### src/rtl/pipe_ctrl_if.sv
// Handshake bundle between the pipeline datapath and pipe_ctrl.
// The slave modport is the controller's view; master is the pipeline's view.
interface pipe_ctrl_if #(
    parameter int N_STAGES = 5,
    parameter int ADDR_W   = 32
);
    logic [N_STAGES-1:0] hold_req_i;
    logic                jump_en_i;
    logic [ADDR_W-1:0]   jump_addr_i;
    logic [N_STAGES-1:0] stall_o;
    logic [N_STAGES-1:0] flush_o;
    logic                pc_hold_o;
    logic                jump_en_o;
    logic [ADDR_W-1:0]   jump_addr_o;
    logic                hold_timeout_o;
    logic [31:0]         stall_cnt_o;
    logic [31:0]         flush_cnt_o;

    modport slave (
        input  hold_req_i, jump_en_i, jump_addr_i,
        output stall_o, flush_o, pc_hold_o, jump_en_o, jump_addr_o,
        output hold_timeout_o, stall_cnt_o, flush_cnt_o
    );

    modport master (
        output hold_req_i, jump_en_i, jump_addr_i,
        input  stall_o, flush_o, pc_hold_o, jump_en_o, jump_addr_o,
        input  hold_timeout_o, stall_cnt_o, flush_cnt_o
    );
endinterface

### src/rtl/pipe_ctrl.sv
// Pipeline hazard/redirect controller: per-stage stall/flush, registered PC redirect, stall watchdog.
// Define PIPE_CTRL_PERF_EN to build the stall/redirect performance counters.
module pipe_ctrl #(
    parameter int N_STAGES     = 5,
    parameter int ADDR_W       = 32,
    parameter int JUMP_STAGE   = 2,
    parameter int HOLD_TIMEOUT = 1024
) (
    input  logic      clk,
    input  logic      rst,
    pipe_ctrl_if.slave bus
);
    localparam int CNT_W = $clog2(HOLD_TIMEOUT + 1);
    localparam logic [N_STAGES-1:0] ONE_V     = {{(N_STAGES-1){1'b0}}, 1'b1};
    localparam logic [N_STAGES-1:0] JUMP_MASK = (ONE_V << JUMP_STAGE) - ONE_V;

    typedef enum logic [1:0] {
        ST_IDLE   = 2'd0,
        ST_STALL  = 2'd1,
        ST_SHADOW = 2'd2
    } state_t;

    state_t              state_r;
    state_t              state_nxt_s;
    logic [CNT_W-1:0]    hold_cnt_r;
    logic [CNT_W-1:0]    hold_cnt_nxt_s;
    logic                hold_timeout_r;
    logic                jump_en_r;
    logic [ADDR_W-1:0]   jump_addr_r;
    logic [N_STAGES-1:0] stall_hold_s;
    logic [N_STAGES-1:0] bubble_s;
    logic [N_STAGES-1:0] flush_pre_s;
    logic [N_STAGES-1:0] stall_s;
    logic [N_STAGES-1:0] flush_s;
    logic                seen_s;
    logic                any_hold_s;
    logic                acc_s;
    logic                pc_hold_s;
    logic                timeout_hit_s;

    // Hold decode: every stage at or below the oldest holder stalls, the next older one takes a bubble
    always_comb begin
        seen_s       = 1'b0;
        stall_hold_s = '0;
        bubble_s     = '0;
        for (int s = N_STAGES - 1; s >= 0; s--) begin
            seen_s          = seen_s | bus.hold_req_i[s];
            stall_hold_s[s] = seen_s;
        end
        for (int s = 0; s < N_STAGES - 1; s++) begin
            bubble_s[s+1] = bus.hold_req_i[s] & ~stall_hold_s[s+1];
        end
    end

    assign any_hold_s = |bus.hold_req_i;
    // A jump from a stalled stage is re-presented later; one seen in SHADOW comes from a bubble.
    assign acc_s      = bus.jump_en_i & ~stall_hold_s[JUMP_STAGE] & (state_r != ST_SHADOW);

    // Stall/flush/pc_hold outputs; flush wins over stall, reset forces a full flush
    always_comb begin
        flush_pre_s = bubble_s
                    | (acc_s ? JUMP_MASK : {N_STAGES{1'b0}})
                    | ((state_r == ST_SHADOW) ? ONE_V : {N_STAGES{1'b0}});
        stall_s     = '0;
        flush_s     = '0;
        pc_hold_s   = 1'b0;
        if (!rst) begin
            flush_s   = {N_STAGES{1'b1}};
            stall_s   = '0;
            pc_hold_s = 1'b0;
        end else begin
            flush_s   = flush_pre_s;
            stall_s   = stall_hold_s & ~flush_pre_s;
            pc_hold_s = any_hold_s & (state_r != ST_SHADOW);
        end
    end

    // Next-state logic and watchdog counter update
    always_comb begin
        state_nxt_s    = state_r;
        hold_cnt_nxt_s = '0;
        case (state_r)
            ST_IDLE:   state_nxt_s = acc_s ? ST_SHADOW : (any_hold_s ? ST_STALL : ST_IDLE);
            ST_STALL:  state_nxt_s = acc_s ? ST_SHADOW : (any_hold_s ? ST_STALL : ST_IDLE);
            ST_SHADOW: state_nxt_s = any_hold_s ? ST_STALL : ST_IDLE;
            default:   state_nxt_s = ST_IDLE;
        endcase
        if ((state_r == ST_STALL) && (state_nxt_s == ST_STALL)) begin
            if (hold_cnt_r == CNT_W'(HOLD_TIMEOUT)) begin
                hold_cnt_nxt_s = hold_cnt_r;
            end else begin
                hold_cnt_nxt_s = hold_cnt_r + CNT_W'(1);
            end
        end else begin
            hold_cnt_nxt_s = '0;
        end
    end

    assign timeout_hit_s = (state_r == ST_STALL) & any_hold_s
                         & (hold_cnt_r == CNT_W'(HOLD_TIMEOUT - 1));

    // State, redirect and watchdog registers
    always_ff @(posedge clk or negedge rst) begin
        if (!rst) begin
            state_r        <= ST_IDLE;
            hold_cnt_r     <= '0;
            hold_timeout_r <= 1'b0;
            jump_en_r      <= 1'b0;
            jump_addr_r    <= '0;
        end else begin
            state_r        <= state_nxt_s;
            hold_cnt_r     <= hold_cnt_nxt_s;
            hold_timeout_r <= hold_timeout_r | timeout_hit_s;
            jump_en_r      <= acc_s;
            jump_addr_r    <= acc_s ? bus.jump_addr_i : jump_addr_r;
        end
    end

    assign bus.stall_o        = stall_s;
    assign bus.flush_o        = flush_s;
    assign bus.pc_hold_o      = pc_hold_s;
    assign bus.jump_en_o      = jump_en_r;
    assign bus.jump_addr_o    = jump_addr_r;
    assign bus.hold_timeout_o = hold_timeout_r;

`ifdef PIPE_CTRL_PERF_EN
    logic [31:0] stall_cnt_r;
    logic [31:0] flush_cnt_r;

    // Free-running perf counters, wrapping modulo 2^32
    always_ff @(posedge clk or negedge rst) begin
        if (!rst) begin
            stall_cnt_r <= 32'd0;
            flush_cnt_r <= 32'd0;
        end else begin
            stall_cnt_r <= stall_cnt_r + (pc_hold_s ? 32'd1 : 32'd0);
            flush_cnt_r <= flush_cnt_r + (acc_s ? 32'd1 : 32'd0);
        end
    end

    assign bus.stall_cnt_o = stall_cnt_r;
    assign bus.flush_cnt_o = flush_cnt_r;
`else
    assign bus.stall_cnt_o = 32'd0;
    assign bus.flush_cnt_o = 32'd0;
`endif
endmodule

### src/flat_wrapper.sv
// flat-port wrapper written by rule: the top's interface ports become plain ports
module pipe_ctrl_flat 
#(
    parameter int N_STAGES     = 5,
    parameter int ADDR_W       = 32,
    parameter int JUMP_STAGE   = 2,
    parameter int HOLD_TIMEOUT = 1024
)
  (clk, rst, bus_hold_req_i, bus_jump_en_i, bus_jump_addr_i, bus_stall_o, bus_flush_o, bus_pc_hold_o, bus_jump_en_o, bus_jump_addr_o, bus_hold_timeout_o, bus_stall_cnt_o, bus_flush_cnt_o);
  pipe_ctrl_if #(.N_STAGES(N_STAGES), .ADDR_W(ADDR_W)) bus_i ();
  input  logic clk;
  input  logic rst;
  input wire logic [$bits(bus_i.hold_req_i)-1:0] bus_hold_req_i;
  input wire logic [$bits(bus_i.jump_en_i)-1:0] bus_jump_en_i;
  input wire logic [$bits(bus_i.jump_addr_i)-1:0] bus_jump_addr_i;
  output wire logic [$bits(bus_i.stall_o)-1:0] bus_stall_o;
  output wire logic [$bits(bus_i.flush_o)-1:0] bus_flush_o;
  output wire logic [$bits(bus_i.pc_hold_o)-1:0] bus_pc_hold_o;
  output wire logic [$bits(bus_i.jump_en_o)-1:0] bus_jump_en_o;
  output wire logic [$bits(bus_i.jump_addr_o)-1:0] bus_jump_addr_o;
  output wire logic [$bits(bus_i.hold_timeout_o)-1:0] bus_hold_timeout_o;
  output wire logic [$bits(bus_i.stall_cnt_o)-1:0] bus_stall_cnt_o;
  output wire logic [$bits(bus_i.flush_cnt_o)-1:0] bus_flush_cnt_o;
  assign bus_i.hold_req_i = bus_hold_req_i;
  assign bus_i.jump_en_i = bus_jump_en_i;
  assign bus_i.jump_addr_i = bus_jump_addr_i;
  assign bus_stall_o = bus_i.stall_o;
  assign bus_flush_o = bus_i.flush_o;
  assign bus_pc_hold_o = bus_i.pc_hold_o;
  assign bus_jump_en_o = bus_i.jump_en_o;
  assign bus_jump_addr_o = bus_i.jump_addr_o;
  assign bus_hold_timeout_o = bus_i.hold_timeout_o;
  assign bus_stall_cnt_o = bus_i.stall_cnt_o;
  assign bus_flush_cnt_o = bus_i.flush_cnt_o;
  pipe_ctrl #(.N_STAGES(N_STAGES), .ADDR_W(ADDR_W), .JUMP_STAGE(JUMP_STAGE), .HOLD_TIMEOUT(HOLD_TIMEOUT)) u_core (.clk(clk), .rst(rst), .bus(bus_i));
endmodule
### config.mk
export PLATFORM = asap7
export DESIGN_NAME = pipe_ctrl_flat
export DESIGN_NICKNAME = d
export VERILOG_FILES = /design/src/rtl/pipe_ctrl_if.sv /design/src/rtl/pipe_ctrl.sv /design/src/flat_wrapper.sv
export SDC_FILE = /design/constraint.sdc
export NUM_CORES = 1
export LEC_CHECK = 0
export BUFFER_PORTS_ARGS = -buffer_cell BUFx2_ASAP7_75t_R
export CORE_UTILIZATION = 51
export CORNER = WC
export DETAILED_ROUTE_END_ITERATION = 16
export PLACE_DENSITY = 0.87
export SLEW_MARGIN = 0
export SYNTH_ARGS = -nofsm -noshare
export SYNTH_HDL_FRONTEND = slang
export SYNTH_SLANG_ARGS = --single-unit
### constraint.sdc
# times in ps, capacitances in fF
create_clock -name clk -period 590 [get_ports clk]
set_clock_uncertainty 5 [all_clocks]
set_input_delay 88.5 -clock clk [delete_from_list [all_inputs] [get_ports clk]]
set_output_delay 88.5 -clock clk [all_outputs]
set_load 1 [all_outputs]
== After elaboration in Yosys (flattened, before gate mapping) ==
Index checks and enable logic that the tools add are counted.

* Bits in registers: 47
* Input bits: 40
* Output and inout bits: 109
* Word-level logic and storage cells: 49

* $add $sub $neg: 1
* Eq/ne operators: 7
* Mux-type cells: 10
* Bitwise gates (word level): 22
* Reductions and logical operators: 4

{| class="wikitable"
|+ Operators with widths
! kind !! number
|-
| $mux 11 || 2
|-
| $add 11x1->11 const B || 1
|-
| $eq 11x10->1 const B || 1
|-
| $eq 11x11->1 const B || 1
|-
| $mux 5 || 2
|-
| $or 5x5->5 || 2
|-
| $and 1x1->1 || 9
|-
| $and 5x5->5 || 1
|-
| $not 5->5 || 1
|-
| $or 1x1->1 || 5
|-
| $reduce_or 5->1 || 1
|-
| $eq 2x1->1 const B || 2
|-
| $mux 2 || 2
|-
| $ne 2x2->1 const B || 2
|-
| $not 1->1 || 4
|-
| $pmux 2 s2 || 1
|-
| $mux 1 || 3
|-
| $eq 2x2->1 const B || 1
|-
| $logic_not 2->1 || 1
|-
| $reduce_or 2->1 || 1
|-
| $logic_and 1x1->1 || 1
|}

== Logic depth before layout (Yosys ltp) ==
Gate-level depths: netlist (run 1).

* Depth after elaboration: 11
* Gate-level depth with buffers: 5
* Mapped depth without buffers: 4

== Worst setup path after synthesis (run 1) ==
No wires, ideal clock.

* Path type: reg-to-reg
* From: register u_core.hold_cnt_r[0]
* To: register u_core.hold_cnt_r[9]
* Library setup time: 34.2 ps
* Arrival time: 355.0 ps
* Required time: 550.8 ps
* Path slack: 195.7 ps
* Cell stages (with the launch flop): 5
* Buffers on the path: 0
* Clock period less this slack: 394.3 ps
* Cell sequence: DFFASRHQNx1 OR4x2 OR3x2 XOR2x2 AND2x2

* Longest elaborated chain between the ends: 3
* Elaborated cells between the ends (all ways): 5
* Classes of those cells: 1 x add/sub; 2 x eq/ne; 2 x mux

{| class="wikitable"
|+ RTL lines
! what !! RTL line !! source
|-
| start, declared || pipe_ctrl.sv:25 || <nowiki>logic [CNT_W-1:0] hold_cnt_r;</nowiki>
|-
| start signal, assigned || pipe_ctrl.sv:112 || <nowiki>hold_cnt_r <= hold_cnt_nxt_s;</nowiki>
|-
| $add 11x1->11 || pipe_ctrl.sv:92 || <nowiki>hold_cnt_nxt_s = hold_cnt_r + CNT_W'(1);</nowiki>
|-
| $mux 11 || pipe_ctrl.sv:89 || <nowiki>if (hold_cnt_r == CNT_W'(HOLD_TIMEOUT)) begin</nowiki>
|-
| $mux 11 || pipe_ctrl.sv:88 || <nowiki>if ((state_r == ST_STALL) && (state_nxt_s == ST_STALL)) begin</nowiki>
|}

Parallel ways exist; a longest one is shown, timed or not. The select of a mux whose other input is x is not followed.
A chain may end at the register's enable or synchronous reset.

== Worst setup path in the final report (run 1) ==
* From: register u_core.state_r[1]
* To: output bus_flush_o[1]

* Longest elaborated chain between the ends: 6

{| class="wikitable"
|+ RTL lines
! what !! RTL line !! source
|-
| start, declared || pipe_ctrl.sv:23 || <nowiki>state_t state_r;</nowiki>
|-
| start signal, assigned || pipe_ctrl.sv:111 || <nowiki>state_r <= state_nxt_s;</nowiki>
|-
| $ne 2x2->1 || pipe_ctrl.sv:57 || <nowiki>assign acc_s = bus.jump_en_i & ~stall_hold_s[JUMP_STAGE] & (state_r != ST_SHADOW);</nowiki>
|-
| $and 1x1->1 || pipe_ctrl.sv:57 ||
|-
| $mux 2 || pipe_ctrl.sv:62 || <nowiki>| (acc_s ? JUMP_MASK : {N_STAGES{1'b0}})</nowiki>
|-
| $or 5x5->5 || pipe_ctrl.sv:62 ||
|-
| $or 5x5->5 || pipe_ctrl.sv:63 || <nowiki>| ((state_r == ST_SHADOW) ? ONE_V : {N_STAGES{1'b0}});</nowiki>
|-
| $mux 5 || pipe_ctrl.sv:67 || <nowiki>if (!rst) begin</nowiki>
|-
| end, declared || flat_wrapper.sv:17 || <nowiki>output wire logic [$bits(bus_i.flush_o)-1:0] bus_flush_o;</nowiki>
|}

No other way between the ends.

==> impl_metrics.yaml, run 1 <==
run_status:
  outcome: "finished, final reports clean"
timing:
  max_slew_margin: 0.350
  fin_setup_tns_ps: 0
  hold_viol_final: 0
  tightest_slew_ps: 208
  setup_viol: 0
  fin_crit_ps: 472
  rsz0062_at_grt: "false"
  hold_ws_ps: 15.2
  maxSlewViolCount: 0
  finalCritPeriodShare: 0.801
  max_clock_freq_mhz: 2120
layout:
  mostFrequentLayoutCells: "BUFx2, TIELOx1, DFFASRHQNx1, TIEHIx1, INVx1"
  fin_nets: 461
  final_common_cell: "BUFx2"
  area_growth_pct: 21.3
  n_antenna_cell: 0
  drive_above_1_share: 0.355
floorplan:
  die_x_um: 10.5
  core.rowCount: 31
  die-area_um2: 111
  core-area_um2: 71.0
  die_h_um: 10.5
  ios: 149
  start_util: 0.525
setup_path:
  cp_slowest_cell: "DFFASRHQNx1"
  crit_buf_inv: 3
  crit_chain: "INVx1, AO211x2, AND3x1, INVx1, BUFx2"
  crit_type: "flop to output pin"
  crit_top_cell: "INVx1"
  arrival_ps: 379
  critPathRequiredTime_ps: 497
  critPathMaxStageDelay_ps: 130
  crit_fanout: 6
  end_kind: "output pin"
  start_kind: "flop"
  crit_family: "flip-flops"
cts:
  clk_latency_ps: 84
  cts.clk_slew.worst_paths_ps: 69
  cts_tree: "done"
  cts_made_buffers: 5
  cts.path.max_buffers: 2
  h-tree-depth: 2
  cts-resized-gates: 0
  cts_root_buffer: "BUFx2"
  clock_sinks: 47
pwr:
  vdd_drop_max_v: 0.00115
  p_leak_nw: 389
  powerDensity_nw_per_um2: 3840
synth:
  ys_seq_area_frac: 0.478
  ys_warn_count: 1
  syn_avg_cell_area_um2: 0.128
  synthesis.area_um2: 37.2
  ys_ff_latch: 47
  syn-instance-count: 290
  synth.distinct_cells: 30
place:
  port_buffers: 84
  routabilityCongestion: 0.509
  place_hpwl_um: 581
drt:
  drcViolationCount: 0
  vias_per_cell: 5.39
  antenna_left: 0
  wl_m4_um: 86
  drtIter0Drc: 68
  wl_per_cell_um: 1.49
  wirelength_m2_um: 235
  wl_um: 723
  via_count: 2611
  wl_m3_um: 313
  drt-pass1-iter-count: 3
grt:
  grt-ovfl-total: 0
  grt_max_degree: 34
  grt_pass1_vias: 2632
  grt_util_all_layers: 0.0790
  grt_pass1_wl_um: 1140
job:
  drv_cap: 0
min_path:
  holdCritPathClass: "primary input to flop"
## synth_stat cells
cell	number	area share
AND5x1	1	0.0031
OR3x1	5	0.012
NAND2x1	6	0.014
OA21x2	3	0.0082
AO21x1	36	0.085
AND3x1	9	0.021
OA211x2	2	0.0063
OR3x2	1	0.0027
DFFASRHQNx1	47	0.48
OR2x2	1	0.0023
TIELOx1	1	0.0012
AOI211x1	1	0.0047
AND3x2	1	0.0027
OR4x2	2	0.0063
OR4x1	1	0.0027
OAI21x1	3	0.0094
INVx3	1	0.0020
NOR3x1	1	0.0043
INVx1	44	0.052
XOR2x2	3	0.013
BUFx2	66	0.13
AND4x2	1	0.0031
BUFx6f	4	0.016
AO211x2	1	0.0063
AND4x1	1	0.0027
OR2x4	1	0.0031
NOR2x1	6	0.014
TIEHIx1	1	0.0012
BUFx3	2	0.0047
AND2x2	38	0.089
## cell type report
class                   instances  area (µm²)
fillers                       376        25.8
well taps                      62        1.81
tie cells                     111        4.86
inverters                      45        2.00
multi-input cells             124        11.8
clock inverters                 2       0.146
repair buffers                 87        6.34
clock buffers                   6       0.437
flip-flops and latches         47        17.8
## layer usage
metal,up-vias,share of wire,GRT usage
M7,-,0,0
M6,0,0,0
M1,981,-,-
M3,224,0.43,0.147
M2,1306,0.33,0.162
M4,100,0.12,0.0285
M5,0,0.12,0.0536
## final timing paths
path / start / end / slack (ps) / cells past startpoint
max in group asynchronous: rst / u_core.bus.jump_addr_o[19]$_DFFE_PN0P_ / 366 / 3
hold / removal: bus_jump_addr_i[6] / u_core.bus.jump_addr_o[6]$_DFFE_PN0P_ / 15 / 2
hold reg to reg: u_core.bus.hold_timeout_o$_DFF_PN0_ / u_core.bus.hold_timeout_o$_DFF_PN0_ / 95 / 2
min in group asynchronous: rst / u_core.hold_cnt_r[2]$_DFFE_PN0P_ / 27 / 2
setup / recovery: u_core.state_r[1]$_DFF_PN0_ / bus_flush_o[1] / 118 / 5
setup reg to reg: u_core.state_r[1]$_DFF_PN0_ / u_core.bus.jump_addr_o[25]$_DFFE_PN0P_ / 155 / 5
## cell families (layout without fill, tap and decap cells)
kind of cell	count (synthesis)	count (layout)	share of synthesized area
other cells	2	111	0.00235
buf+inv	117	140	0.203
flops	47	47	0.478
xor+xnor	3	3	0.0129
compound gates	46	46	0.119
simple gates	75	75	0.184
## sequential cells by signal (all words and copies together) (netlist names)
signal,cells
u_core.bus.hold_timeout_o,1
u_core.state_r,2
u_core.bus.jump_addr_o,32
u_core.hold_cnt_r,11
u_core.bus.jump_en_o,1
## per-stage QoR
stage                     worst slack (ps)  cells  power [W]  area, µm²  utilization
after floorplan                        196    399   0.000128       42.0            -
after global placement                 154    475   0.000141       44.5        0.627
after detailed placement               145    475   0.000143       44.5        0.627
after CTS                              115    483   0.000174       45.1        0.636
after global routing                   104    484   0.000181       45.2        0.637
final                                  118    484   0.000173       45.2        0.637
## where the power goes
part	switching, W	internal [W]
Clock	0.0000230	0.00000932
Combinational	0.0000268	0.0000340
Sequential	0.00000665	0.0000731
Total	0.0000564	0.000116
## timing repair
item,CTS,global route
hold endpoints to repair,0,1
hold buffers,0,1
setup buffers,0,0
No activity file was read; power rests on OpenSTA's default activity.
==> inputs of run 2 (changes only) <==
--- a/config.mk
+++ b/config.mk
@@ -6,10 +6,10 @@
 export NUM_CORES = 1
 export LEC_CHECK = 0
 export BUFFER_PORTS_ARGS = -buffer_cell BUFx2_ASAP7_75t_R
-export CORE_UTILIZATION = 51
+export CORE_UTILIZATION = 43
 export CORNER = WC
 export DETAILED_ROUTE_END_ITERATION = 16
-export PLACE_DENSITY = 0.87
+export PLACE_DENSITY = 0.79
 export SLEW_MARGIN = 0
 export SYNTH_ARGS = -nofsm -noshare
 export SYNTH_HDL_FRONTEND = slang
==> constraint.sdc (replaced) <==
# times in ps, capacitances in fF
create_clock -name clk -period 430 [get_ports clk]
set_clock_uncertainty 5 [all_clocks]
set_input_delay 64.5 -clock clk [delete_from_list [all_inputs] [get_ports clk]]
set_output_delay 64.5 -clock clk [all_outputs]
set_load 1 [all_outputs]
==> impl_metrics.yaml, run 2 (synthesis results as in run 1) <==
cts:
  cts_root_buffer: "BUFx2"
  cts_tree: "done"
  clk_latency_ps: 84
  cts.clk_slew.worst_paths_ps: 68
  cts.path.max_buffers: 2
  h-tree-depth: 2
  clock_sinks: 47
  cts_made_buffers: 5
layout:
  final_common_cell: "BUFx2"
  multiInputGateArea_um2: 11.8
  n_antenna_cell: 0
  mostFrequentLayoutCells: "BUFx2, TIELOx1, DFFASRHQNx1, TIEHIx1, INVx1"
  largest_register_ffs: 32
  seqCellArea_um2: 17.8
  area_growth_pct: 30.6
  fin_nets: 505
  stdcell_area_um2: 48.6
  drive_above_1_share: 0.421
  fill_cells: 450
setup_path:
  r2r_start: "u_core.state_r[1]$_DFF_PN0_"
  end_kind: "output pin"
  crit_chain: "INVx2, OA21x2, INVx2, AO21x1, BUFx2"
  reg2reg_to: "u_core.bus.jump_addr_o[26]$_DFFE_PN0P_"
  critPathMaxStageDelay_ps: 121
  cp_slowest_cell: "DFFASRHQNx1"
  crit_family: "flip-flops"
  crit_fanout: 3
  critPathRequiredTime_ps: 361
  reg2regPathDepth: 6
  critPathLaunch: "u_core.state_r[0]$_DFF_PN0_"
  crit_type: "flop to output pin"
  start_kind: "flop"
  r2r_slack_ps: 25
  crit_buf_inv: 3
  arrival_ps: 344
  crit_top_cell: "INVx2"
place:
  place_hpwl_um: 587
  routabilityCongestion: 0.510
  port_buffers: 84
  place_area_um2: 45.1
pwr:
  power.total_w: 0.000246
  vdd_drop_max_v: 0.00131
  powerDensity_nw_per_um2: 5070
  p_leak_nw: 437
run_status:
  outcome: "finished, final reports clean"
timing:
  finalCritPeriodShare: 0.961
  setup_viol: 0
  max_clock_freq_mhz: 2420
  max_slew_margin: 0.357
  tightest_slew_ps: 206
  maxSlewViolCount: 0
  hold_viol_final: 0
  fin_crit_ps: 413
floorplan:
  start_util: 0.439
  die-area_um2: 128
  ios: 149
  die_h_um: 11.3
  core.rowCount: 34
  core-area_um2: 84.8
  die_x_um: 11.3
drt:
  wl_m3_um: 344
  drtIter0Drc: 86
  via_count: 2792
  drt-pass1-iter-count: 4
  vias_per_cell: 5.23
  wirelength_m2_um: 240
  wl_um: 779
  wl_per_cell_um: 1.46
  drcViolationCount: 0
  antenna_left: 0
  wl_m4_um: 112
grt:
  grt_pass1_wl_um: 1190
  grt_max_degree: 46
  grt_util_all_layers: 0.0722
  grt_pass1_vias: 2743
  grt-ovfl-total: 0
min_path:
  min-delay-start: "bus_jump_addr_i[1]"
  holdPathEnd: "u_core.bus.jump_addr_o[1]$_DFFE_PN0P_"
  hold-path-cell-count: 3
  holdCritPathClass: "primary input to flop"
job:
  drv_cap: 0
## run 2: routing by layer
metal	global-route usage	share of wire	vias up
M7	0	0	-
M6	0	0	0
M5	0.0410	0.11	0
M4	0.0344	0.14	98
M3	0.140	0.44	241
M2	0.143	0.31	1384
M1	-	-	1069
## run 2: final cells by class
cell class,instances,share of cell area
tap,68,0.0408
timing repair buffer,131,0.197
sequential,47,0.366
clock inverter,2,0.00300
multi-input combinational,124,0.242
inverter,45,0.0417
tie,111,0.0999
clock buffer,6,0.00900
## run 2: what timing repair did
item,in CTS,in global routing
hold buffers,34,0
endpoints found under the hold margin,34,0
gates resized for setup,1,2
cloned,0,0
setup endpoints to repair,3,2
setup buffers,2,3
## run 2: metrics by stage
step | setup TNS [ps] | worst slack, ps | std cells | hold slack (ps) | util
2_1_floorplan | 0 | 35.7 | 399 | 31.3 | -
3_3_place_gp | 0 | 16.8 | 487 | 59.5 | 0.533
3_5_place_dp | 0 | 6.36 | 487 | 59.6 | 0.533
4_1_cts | 0 | 3.79 | 531 | 14.2 | 0.571
5_1_grt | -0.897 | -0.897 | 534 | 9.17 | 0.574
6_report | 0 | 16.6 | 534 | 17.3 | 0.574
## run 2: how the worst max path moves through the flow
stage                                                        to  slack (ps)  cells past startpoint
after floorplan                u_core.hold_cnt_r[9]$_DFFE_PN0P_          36                      4
after global placement    u_core.bus.jump_addr_o[5]$_DFFE_PN0P_          17                      6
after detailed placement  u_core.bus.jump_addr_o[8]$_DFFE_PN0P_           6                      6
after CTS                                        bus_flush_o[0]           4                      5
after global routing                             bus_flush_o[0]        -0.9                      5
final                                            bus_flush_o[0]          17                      5
## run 2: tightest hold or removal path: stages
cell	delay, ps
BUFx2	23
BUFx2	26
AO21x1	30
## run 2: power breakdown
| group | switching (W) | internal, W | leakage, nW |
|---|---|---|---|
| sequential | 0.00000612 | 0.000100 | 102 |
| clock | 0.0000325 | 0.0000128 | 7.78 |
| combinational | 0.0000418 | 0.0000523 | 327 |
==> inputs of run 3 (changes only) <==
--- a/config.mk
+++ b/config.mk
@@ -6,10 +6,12 @@
 export NUM_CORES = 1
 export LEC_CHECK = 0
 export BUFFER_PORTS_ARGS = -buffer_cell BUFx2_ASAP7_75t_R
-export CORE_UTILIZATION = 43
+export CELL_PAD_IN_SITES_DETAIL_PLACEMENT = 1
+export CELL_PAD_IN_SITES_GLOBAL_PLACEMENT = 2
+export CORE_UTILIZATION = 25
 export CORNER = WC
 export DETAILED_ROUTE_END_ITERATION = 16
-export PLACE_DENSITY = 0.79
+export PLACE_DENSITY_LB_ADDON = 0.1
 export SLEW_MARGIN = 0
 export SYNTH_ARGS = -nofsm -noshare
 export SYNTH_HDL_FRONTEND = slang
==> impl_metrics.yaml, run 3 (synthesis results as in run 1) <==
drt:
  drt-pass1-iter-count: 2
  drtIter0Drc: 50
  wl_per_cell_um: 1.60
  wirelength_m2_um: 327
  wl_um: 880
  via_count: 2720
  drcViolationCount: 0
  antenna_left: 0
  vias_per_cell: 4.95
  wl_m3_um: 384
  wl_m4_um: 93
timing:
  setup_viol: 0
  rsz0062_at_grt: "false"
  fin_crit_ps: 411
  max_clock_freq_mhz: 2430
  hold_viol_final: 0
  max_slew_margin: 0.321
  maxSlewViolCount: 0
  fin_setup_tns_ps: 0
  tightest_slew_ps: 217
  finalCritPeriodShare: 0.957
run_status:
  outcome: "finished, final reports clean"
floorplan:
  core.rowCount: 44
  start_util: 0.258
  ios: 149
  core-area_um2: 144
  die_h_um: 14.2
  die-area_um2: 202
  die_x_um: 14.2
place:
  port_buffers: 84
  dp_cells: 508
  routabilityCongestion: 0.515
  place_hpwl_um: 688
  place_area_um2: 45.8
min_path:
  min-delay-start: "bus_jump_en_i"
  holdCritPathClass: "primary input to flop"
  hold-path-cell-count: 2
  holdPathEnd: "u_core.state_r[1]$_DFF_PN0_"
cts:
  clock_sinks: 47
  cts_tree: "done"
  cts_made_buffers: 5
  cts.path.max_buffers: 2
  h-tree-depth: 2
  cts.clk_slew.worst_paths_ps: 41
  cts_root_buffer: "BUFx4"
  clk_latency_ps: 85
layout:
  fin_nets: 501
  drive_above_1_share: 0.416
  mostFrequentLayoutCells: "BUFx2, TIELOx1, DFFASRHQNx1, TIEHIx1, INVx1"
  area_growth_pct: 31.7
  final_common_cell: "BUFx2"
  n_antenna_cell: 0
  largest_register_ffs: 32
  fin_cells: 550
  stdcell_area_um2: 49.0
pwr:
  powerDensity_nw_per_um2: 5180
  vdd_drop_max_v: 0.00133
  p_leak_nw: 434
  power.total_w: 0.000254
grt:
  grt_pass1_vias: 2846
  grt_max_degree: 34
  grt_pass1_wl_um: 1350
  grt-ovfl-total: 0
  grt_util_all_layers: 0.0536
setup_path:
  arrival_ps: 342
  r2r_start: "u_core.hold_cnt_r[3]$_DFFE_PN0P_"
  reg2regPathDepth: 4
  r2r_slack_ps: 30
  crit_top_cell: "INVx2"
  crit_chain: "INVx2, OA21x2, INVx2, AO21x1, BUFx2"
  end_kind: "output pin"
  crit_type: "flop to output pin"
  crit_fanout: 3
  critPathMaxStageDelay_ps: 115
  crit_buf_inv: 3
  crit_family: "flip-flops"
  reg2reg_to: "u_core.hold_cnt_r[9]$_DFFE_PN0P_"
  cp_slowest_cell: "DFFASRHQNx1"
  critPathRequiredTime_ps: 361
  start_kind: "flop"
job:
  drv_cap: 0
==> run 3: changes by cell type in the layout (fill, tap and decap cells not counted), sizes merged <==
cell / delta
BUF: -5
INV: +1
==> run 3: how the worst max path moves through the flow <==
stage | to | depth (start not counted) | start | slack [ps]
after floorplan | u_core.hold_cnt_r[9]$_DFFE_PN0P_ | 4 | u_core.hold_cnt_r[0]$_DFFE_PN0P_ | 36
after CTS | bus_flush_o[1] | 5 | u_core.state_r[1]$_DFF_PN0_ | 0.7
after global placement | u_core.hold_cnt_r[9]$_DFFE_PN0P_ | 4 | u_core.hold_cnt_r[3]$_DFFE_PN0P_ | 33
after global routing | bus_flush_o[0] | 5 | u_core.state_r[0]$_DFF_PN0_ | 2
final | bus_flush_o[0] | 5 | u_core.state_r[0]$_DFF_PN0_ | 19
after detailed placement | u_core.bus.jump_addr_o[25]$_DFFE_PN0P_ | 6 | bus_hold_req_i[4] | 32
==> run 3: report_power, final <==
group / internal, W / switching, W
registers: 0.000100 / 0.00000612
logic: 0.0000519 / 0.0000418
clock network: 0.0000190 / 0.0000345
total: 0.000171 / 0.0000824
==> run 3: metal layers <==
| metal | track usage | part of all wire |
|---|---|---|
| M2 | 0.110 | 0.37 |
| M3 | 0.0998 | 0.44 |
| M4 | 0.0283 | 0.11 |
| M5 | 0.0261 | 0.085 |
| M6 | 0 | 0 |
| M7 | 0 | 0 |
==> run 3: cell type report <==
type / count / area, µm²
Clock inverter: 3 / 0.233
Fill cell: 947 / 95.3
Tie cell: 111 / 4.86
Sequential cell: 47 / 17.8
Clock buffer: 5 / 0.510
Tap cell: 88 / 2.57
Multi-Input combinational cell: 124 / 11.8
Inverter: 45 / 2.03
Timing Repair Buffer: 127 / 9.27
==> run 3: metrics by stage <==
stage           util  worst slack (ps)  hold slack, ps
6_report       0.340              18.7            4.60
5_1_grt        0.340              1.63           0.694
4_1_cts        0.339             0.691            2.22
3_5_place_dp   0.317              32.4            73.8
3_3_place_gp   0.317              33.0            74.2
2_1_floorplan      -              35.7            31.3
==> run 3: worst register-to-register path, stage by stage (launching register included) <==
cell and delay [ps]:
DFFASRHQNx1 115, OR4x2 98, OR3x2 76, XOR2x2 57, AND2x2 29
==> run 3: timing repair <==
action,in CTS,in global routing
setup buffers,0,1
resized for setup,0,2
setup endpoints to repair,0,2
endpoints found under the hold margin,37,0
hold buffers,33,0
